`config.mk`:
```
export PLATFORM = ihp-sg13g2
export DESIGN_NAME = alu_reg_sequencer
export DESIGN_NICKNAME = d
export VERILOG_FILES = /design/src/rtl/alu_reg_sequencer.sv
export SDC_FILE = /design/constraint.sdc
export NUM_CORES = 1
export LEC_CHECK = 0
export ABC_AREA = 1
export BUFFER_PORTS_ARGS = -buffer_cell sg13g2_buf_4
export CAP_MARGIN = 0
export CORE_MARGIN = 20
export CORE_UTILIZATION = 50
export DETAILED_ROUTE_END_ITERATION = 7
export PLACE_DENSITY = 0.76
export SLEW_MARGIN = 20
export SYNTH_ARGS = -nofsm -noshare
export SYNTH_HDL_FRONTEND = slang
export SYNTH_SLANG_ARGS = --single-unit
```
`constraint.sdc`:
```
create_clock -name clk -period 1.15 [get_ports clk]
set_input_delay 0.0575 -clock clk [delete_from_list [all_inputs] [get_ports clk]]
set_output_delay 0.0575 -clock clk [all_outputs]
set_load 0.01 [all_outputs]
```
`src/rtl/alu_reg_sequencer.sv`:
```
//==============================================================================
// Module      : alu_reg_sequencer
// Description : Issue/writeback sequencer for an external combinational ALU,
//               with a 4-entry register file, load-immediate and readout.
// Revision    : 1.0 - initial release
//==============================================================================
`default_nettype none

module alu_reg_sequencer #(
    parameter int              WIDTH      = 8,
    parameter logic [WIDTH-1:0] DIV0_VALUE = WIDTH'(8'hFF)
) (
    input  logic             clk,
    input  logic             reset,
    input  logic             instr_valid,
    output logic             instr_ready,
    input  logic [11:0]      instr,
    output logic [WIDTH-1:0] alu_a,
    output logic [WIDTH-1:0] alu_b,
    output logic [3:0]       alu_ctrl,
    input  logic [WIDTH-1:0] alu_result,
    output logic             out_valid,
    input  logic             out_ready,
    output logic [WIDTH-1:0] out_data,
    output logic             err_div0,
    output logic             err_illegal,
    input  logic [1:0]       dbg_sel,
    output logic [WIDTH-1:0] dbg_data
);

    typedef enum logic [1:0] {
        ST_IDLE = 2'd0,
        ST_EXEC = 2'd1,
        ST_OUT  = 2'd2
    } state_t;

    localparam logic [1:0] c_KIND_ALU = 2'b00;
    localparam logic [1:0] c_KIND_LDI = 2'b01;
    localparam logic [1:0] c_KIND_OUT = 2'b10;
    localparam logic [3:0] c_OP_DIV   = 4'b0011;

    state_t           r_state;
    state_t           w_next_state;
    logic [WIDTH-1:0] r_regs [4];
    logic [1:0]       r_rd;

    logic       w_accept;
    logic [1:0] w_kind;
    logic       w_div0;

    assign instr_ready = (r_state == ST_IDLE) && !reset;
    assign w_accept    = instr_valid && instr_ready;
    assign w_kind      = instr[11:10];
    // Divide-by-zero is judged on the operands actually presented to the ALU.
    assign w_div0      = (alu_ctrl == c_OP_DIV) && (alu_b == '0);
    assign dbg_data    = r_regs[dbg_sel];

    always_comb begin
        w_next_state = r_state;
        case (r_state)
            ST_IDLE: begin
                if (w_accept) begin
                    if (w_kind == c_KIND_ALU)
                        w_next_state = ST_EXEC;
                    else if (w_kind == c_KIND_OUT)
                        w_next_state = ST_OUT;
                end
            end
            ST_EXEC: w_next_state = ST_IDLE;
            ST_OUT: begin
                if (out_ready)
                    w_next_state = ST_IDLE;
            end
            default: w_next_state = ST_IDLE;
        endcase
    end

    always_ff @(posedge clk) begin
        if (reset)
            r_state <= ST_IDLE;
        else
            r_state <= w_next_state;
    end

    always_ff @(posedge clk) begin
        if (reset) begin
            for (int i = 0; i < 4; i++)
                r_regs[i] <= '0;
            r_rd        <= '0;
            alu_a       <= '0;
            alu_b       <= '0;
            alu_ctrl    <= '0;
            out_valid   <= 1'b0;
            out_data    <= '0;
            err_div0    <= 1'b0;
            err_illegal <= 1'b0;
        end else begin
            case (r_state)
                ST_IDLE: begin
                    if (w_accept) begin
                        case (w_kind)
                            c_KIND_ALU: begin
                                alu_a    <= r_regs[instr[3:2]];
                                alu_b    <= r_regs[instr[1:0]];
                                alu_ctrl <= instr[9:6];
                                r_rd     <= instr[5:4];
                            end
                            c_KIND_LDI: r_regs[instr[9:8]] <= WIDTH'(instr[7:0]);
                            c_KIND_OUT: begin
                                out_data  <= r_regs[instr[1:0]];
                                out_valid <= 1'b1;
                            end
                            default: err_illegal <= 1'b1;
                        endcase
                    end
                end
                ST_EXEC: begin
                    if (w_div0) begin
                        r_regs[r_rd] <= DIV0_VALUE;
                        err_div0     <= 1'b1;
                    end else begin
                        r_regs[r_rd] <= alu_result;
                    end
                end
                ST_OUT: begin
                    if (out_ready)
                        out_valid <= 1'b0;
                end
                default: ;
            endcase
        end
    end

endmodule

`default_nettype wire

```
==> metrics.md, run 1 <==
| Metric | Value |
|---|---|
| CTS tree | done |
| # rows | 30 |
| Outcome | finished, violations left |
| Main combinational cell family by area after synthesis | simple AND/OR/NAND/NOR gates |
| Slew at the pin closest to its max-slew limit | 0.206 ns |
| DR WL Metal3 | 6.85 mm |
| Static Leakage | 0.309 µW |
| # setup viols final | 35 |
| N_taps | 0 |
| Post-Synthesis Cells | 503 |
| Max-cap viol count | 0 |
| Fill cell total of the finished layout | around 600 |
| Sequential area share after synthesis | 47.2% |
| GRT overflow | 0 |
| Die Ht | between 150 and 200 µm |
| Total inserted antenna cells | 0 |
| IO Port Bufs | 65 |
| Failing checks | max-fanout violations, negative setup slack |
| Crit path DAT | 1.45 ns |
| Fmax | 808 MHz |
| Required time of the worst setup path | 1.36 ns |
| Compound-Gate Fraction of Synth Area | 20.6% |
| Routed wire length on Metal4 | 965 µm |
| Largest net degree at the start of global routing | 17 |
| Total routed wirelength | 16.9 mm |
| Worst vdd ir | roughly 9.7 mV |
| Initial DRC Count | around 340 |
| Tmin final | 1.24 ns |
| DRT Pass-1 Iters | 4 |
| Slew Limit Fails | 0 |
| Final Cell Area | 9610 µm² |
| Crit start category | flip-flop |
| Clock Tree Buf Depth | 2 |
| Max-fanout violation count | 1 |
| Core area | 13300 µm² |
| R2R cell count | 11 |
| Metal2 wire length | 9.09 mm |
| GRT Resource Usage Total | 9.49% |
| Synth Register Bits | 67 |
| Worst hold path cell count | 5 |
| Min-Delay Path Class | input port to flip-flop |
| Full die area | 24900 µm² |
| Via density per instance | 5.65 |
| Final Hold Vio Count | 0 |
| Vias in the first global route | 3942 |
| Slew headroom | 91.8% |
| Post-synthesis simple-gate area fraction | 23.3% |
| Final period utilization | 108% |
| Yosys warnings | 1 |
| Routed Antenna Nets | 0 |
| CTS H-tree depth | 4 |
| Die X | roughly 160 µm |
| Nets | 739 |
| Area grow syn2layout | 38.3% |
| Crit Path Class | flip-flop to flip-flop |
| Initial Utilization | 52.1% |
| Cell Area, Synth | between 6000 and 7000 µm² |
| Antenna violations before repair | 0 |
| CP endpoint kind | flip-flop |
| Skew-Pair Late Insertion Delay | 0.34 ns |
| Remaining routing DRC violations | 0 |
| Cell Area, Placed | ~8600 µm² |
| DR vias | a little over 4000 |
| HPWL after DPL | 13.3 mm |
| Ports | 66 |
| XOR/XNOR share of the synthesized area | 0% |
| Crit path max fanout | 8 |
| Clock-pin slew on the worst setup and hold paths | 0.04 ns |
| Power Density | between 500 and 600 nW/µm² |
| Final GP Congestion | 0.488 |
| Num Clock Sinks | 67 |
| Fin worst setup slack | -0.0881 ns |
| Routed WL per cell | 23.4 µm |
| Setup Skew | 0.00471 ns |
| Post-Syn Area per Cell | 13.8 µm² |
| Mux cell area share after synthesis | 0% |
| Final core utilization | between 70% and 80% |
| RSZ-0062 raised after global routing | true |
| Proportion of layout cells with a drive suffix above 1 | 21.7% |
| Post-synthesis cell type count | 22 |
| Clock Tree Root | buf_4 |
| Cts bufs inserted | 17 |
| Global-route wire length before repair | between 20 and 30 mm |
-- metal layers --
metal	part of all wire [%]	global-route usage, %
Metal2	54	25.5
Metal5	0.24	0
Metal4	5.7	0.0931
Metal3	40	13.7
-- flip-flops by register name, summed over array words and instances (netlist names) --
| signal | cells |
|---|---|
| r_regs | 32 |
| alu_a | 8 |
| alu_b | 8 |
| out_data | 8 |
| alu_ctrl | 4 |
| r_rd | 2 |
| r_state | 2 |
| err_div0 | 1 |
| err_illegal | 1 |
| out_valid | 1 |
-- stage by stage --
stage / hold WS [ns] / worst slack [ns] / cells / TNS (ns) / total power [µW]
2_1_floorplan: 0.157 / 0.0563 / 569 / 0 / 3510
3_5_place_dp: 0.225 / -0.0763 / 665 / -1.27 / 3710
4_1_cts: 0.0116 / -0.0401 / 716 / -0.419 / 5520
3_3_place_gp: 0.215 / -0.0483 / 665 / -0.275 / 3700
6_report: 0.0423 / -0.0881 / 724 / -1.34 / 5530
5_1_grt: 0.0455 / -0.162 / 724 / -5.47 / 5710
-- cells in the final DEF (no fill, tap or decap), drive strengths merged, types with 9 or more instances in the layout --
| cell | count |
|---|---|
| nand3 | 34 |
| tiehi | 67 |
| dfrbpq | 67 |
| a22oi | 10 |
| nand2 | 130 |
| inv | 62 |
| a21oi | 76 |
| dlygate4sd3 | 9 |
| nand2b | 10 |
| nor2 | 19 |
| o21ai | 70 |
| buf | 163 |
-- cell type report --
| cell class | instances | area (µm²) | area share (%) |
|---|---|---|---|
| Sequential cell | 67 | 3290 | 34.2 |
| Multi-Input combinational cell | 356 | 3140 | 32.7 |
| Timing Repair Buffer | 155 | 1910 | 19.9 |
| Tie cell | 67 | 486 | 5.06 |
| Clock buffer | 17 | 392 | 4.08 |
| Inverter | 49 | 318 | 3.31 |
| Clock inverter | 13 | 70.8 | 0.737 |
-- power breakdown --
part,switching [µW],internal [µW]
Combinational,274,221
Sequential,28.1,3220
Clock,707,1080
Total,1010,4520
-- worst max-delay path, cell delays in order (launching register included) --
cell and delay (ns):
dfrbpq_2 0.19, nor2_2 0.06, nand3_1 0.08, buf_4 0.10, buf_2 0.08, nor2b_2 0.08, nand2_2 0.05, nand2_1 0.05
nor2b_2 0.15, nand2_2 0.16, nand2_1 0.06, nand2_1 0.05
-- cell families after synthesis --
| kind of cell | after synthesis |
|---|---|
| other | 1 |
| AOI/OAI and AO/OA | 156 |
| buffers and inverters | 79 |
| DFF | 67 |
| and+or+nand+nor | 200 |
-- path summary, 6_finish.rpt --
path              startpoint      endpoint  slack [ns]
setup / recovery  r_state[1]  r_regs[3][0]       -0.09
hold / removal      instr[1]   out_data[7]        0.04
setup reg to reg  r_state[1]  r_regs[3][0]       -0.09
hold reg to reg     alu_a[2]      alu_a[2]        0.29
-- Yosys cell counts, drive strengths merged --
cell / n / share of area, %
nand2: 130 / 14
a21oi: 76 / 9.9
o21ai: 70 / 9.1
dfrbpq: 67 / 47
inv: 49 / 4.4
nand3: 34 / 4.4
buf: 30 / 4.4
nor2: 19 / 2.1
a22oi: 10 / 1.6
nand2b: 10 / 1.3
nor3: 4 / 0.94
nor2b: 2 / 0.37
nand3b: 1 / 0.18
tiehi: 1 / 0.10
-- timing repair --
item                                    CTS  global route
pin swaps                                 6            13
endpoints found under the setup margin   32            58
hold buffers                              9             0
setup buffers                            13            13
gates resized for setup                  16            38
endpoints found under the hold margin     9             0
(Power assumes the default switching activity.)
==> inputs of run 2 (changes only) <==
CORE_ASPECT_RATIO = 1.4   (was not set)
==> run 2 against run 1 <==
The flow still finishes with violations (max-fanout violations, negative setup slack). Sequential share of layout area fell by 0.70 points. Worst hold slack better by 0.011 ns. Design area grew 2.0%. Global-route usage barely moved. Clock-buffer cell count stayed put. Worst setup slack worse by 0.054 ns. Clock skew is 0.00064 ns higher. Sequential power barely moved. Final cell count increased by 0.55%. Maximum frequency is 4.2% lower. Register-to-register slack got worse by 0.05 ns. Combinational power up 5.7%.
==> metrics.md, run 2 (synthesis results as in run 1) <==
| Metric | Value |
|---|---|
| FF-to-FF Start | r_state[0] |
| Worst vdd ir | 10.3 mV (+6.4%) |
| Full die area | 25100 µm² (+0.54%) |
| CP endpoint kind | flip-flop |
| HPWL after DPL | 13.4 mm (+1.0%) |
| # setup viols final | 59 (+69%) |
| Worst setup path startpoint | r_state[0] |
| Slew headroom | 92.2% (+0.35 points) |
| Initial Utilization | 51.4% (-0.71 points) |
| CTS tree | done |
| DRT Pass-1 Iters | 4 (unchanged) |
| Final GP Congestion | 0.495 (+1.4%) |
| Final period utilization | 112% (+4.7 points) |
| Core area | 13500 µm² (+1.4%) |
| GRT overflow | 0 (unchanged) |
| Max-cap viol count | 0 (unchanged) |
| Max-fanout violation count | 1 (unchanged) |
| Required time of the worst setup path | 1.37 ns (about the same) |
| Initial DRC Count | 363 (+7.1%) |
| CTS H-tree depth | 4 (unchanged) |
| Static Leakage | 0.306 µW (-1.1%) |
| Post-Layout Cell Count | 728 (+0.55%) |
| Power Density | 565 nW/µm² (-1.9%) |
| Ports | 66 (unchanged) |
| Remaining routing DRC violations | 0 (unchanged) |
| Biggest register | r_regs |
| Area grow syn2layout | 41.1% |
| Min-Delay Path Class | input port to flip-flop |
| Cts bufs inserted | 17 (unchanged) |
| Total routed wirelength | 17.5 mm (+3.0%) |
| Fin worst setup slack | -0.143 ns (-0.0545 ns) |
| Crit path max fanout | 8 (unchanged) |
| Crit Path Class | flip-flop to flip-flop |
| Clock-pin slew on the worst setup and hold paths | 0.03 ns (about the same) |
| Via density per instance | 5.77 (+2.2%) |
| DR vias | 4201 (+2.8%) |
| Crit start category | flip-flop |
| Fill cell total of the finished layout | 646 (+6.8%) |
| Metal2 wire length | 10.1 mm (+11%) |
| Routed WL per cell | 24.0 µm (+2.5%) |
| Antenna violations before repair | 0 (unchanged) |
| Routed Antenna Nets | 0 (unchanged) |
| Die X | 140 µm (-12%) |
| DR WL Metal3 | 6.11 mm (-11%) |
| Total inserted antenna cells | 0 (unchanged) |
| Final Hold Vio Count | 0 (unchanged) |
| GRT Resource Usage Total | 9.47% (-0.023 points) |
| Slew Limit Fails | 0 (unchanged) |
| Commonest non-fill, non-tap cell in the layout | nand2_1 |
| Skew-Pair Late Insertion Delay | 0.34 ns (about the same) |
| Proportion of layout cells with a drive suffix above 1 | 23.4% (+1.7 points) |
| Setup Skew | 0.00535 ns (+0.000642 ns) |
| Max reg flops | 32 (unchanged) |
| # rows | 36 (+20%) |
| Clock Tree Buf Depth | 2 (unchanged) |
| Num Clock Sinks | 67 (unchanged) |
| Vias in the first global route | 3884 (-1.5%) |
| Routed wire length on Metal4 | 1.23 mm (+27%) |
| IO Port Bufs | 65 (unchanged) |
| Nets | 743 (+0.54%) |
| RSZ-0062 raised after global routing | true |
| Final core utilization | 72.5% (+0.46 points) |
| Cell count after placement | 665 (unchanged) |
| Slew at the pin closest to its max-slew limit | 0.197 ns (-0.00875 ns) |
| Largest net degree at the start of global routing | 17 (unchanged) |
| Hold slack | 0.0532 ns (+0.0108 ns) |
| Outcome | finished, violations left |
| HP Start | instr[1] |
| N_taps | 0 (unchanged) |
| Global-route wire length before repair | 25.9 mm (about the same) |
| Fmax | 774 MHz (-4.2%) |
| Die Ht | 179 µm (+14%) |
| Failing checks | max-fanout violations, negative setup slack |
| Crit path DAT | 1.51 ns (+0.06 ns) |
| Clock Tree Root | buf_4 |
| Most frequent cells in the layout | 94 x nand2_1, 72 x a21oi_1, 70 x o21ai_1, 68 x buf_4, 67 x tiehi |
| Tmin final | 1.29 ns (+0.0545 ns) |
run 2: critical path, cell delays in order, from the launching register on:
cell and delay [ns]:
dfrbpq_2 0.20, nor2_2 0.07, nand3_1 0.16, nor3_2 0.20, buf_1 0.12, nand2_2 0.05
nand2_2 0.04, nand2_2 0.08, buf_8 0.11, inv_8 0.05, nand2_2 0.06, nand2_2 0.03
run 2: layout make-up:
class | instances | area, µm² | share of cell area, %
Sequential cell | 67 | 3280 | 33.5
Multi-Input combinational cell | 356 | 3180 | 32.5
Timing Repair Buffer | 159 | 2060 | 21.0
Tie cell | 67 | 486 | 4.96
Clock buffer | 17 | 392 | 4.00
Inverter | 49 | 321 | 3.28
Clock inverter | 13 | 70.8 | 0.722
run 2: repair_timing:
item | 4_1_cts | 5_1_grt
pin swaps | 15 | 19
resized for setup | 28 | 40
setup buffers | 14 | 14
setup endpoints to repair | 53 | 65
hold endpoints to repair | 9 | 0
hold buffers | 10 | 0
run 2: per-stage QoR:
stage,worst slack [ns],setup TNS (ns),area (µm²),total power [µW]
finish,-0.143,-4.18,9800,5530
global route,-0.206,-8.26,9800,5710
CTS,-0.0547,-0.399,9450,5510
detailed placement,-0.0612,-1.32,8600,3710
global placement,-0.0692,-0.388,8600,3700
floorplan,0.0563,0,7430,3510
run 2: routing by layer:
| layer | share of wire (%) | GRT usage, % |
|---|---|---|
| Metal2 | 58 | 28.0 |
| Metal4 | 7.0 | 0.210 |
| Metal3 | 35 | 12.0 |
| Metal5 | 0.097 | 0 |
run 2: path summary, 6_finish.rpt:
check / end / slack, ns / cells after the start
max: r_regs[0][4] / -0.14 / 11
min: out_data[6] / 0.05 / 5
max reg2reg: r_regs[0][4] / -0.14 / 11
min reg2reg: alu_a[6] / 0.29 / 2
run 2: power breakdown:
group          internal, µW  switching (µW)
sequential             3220            29.8
clock                  1080             682
combinational           237             284
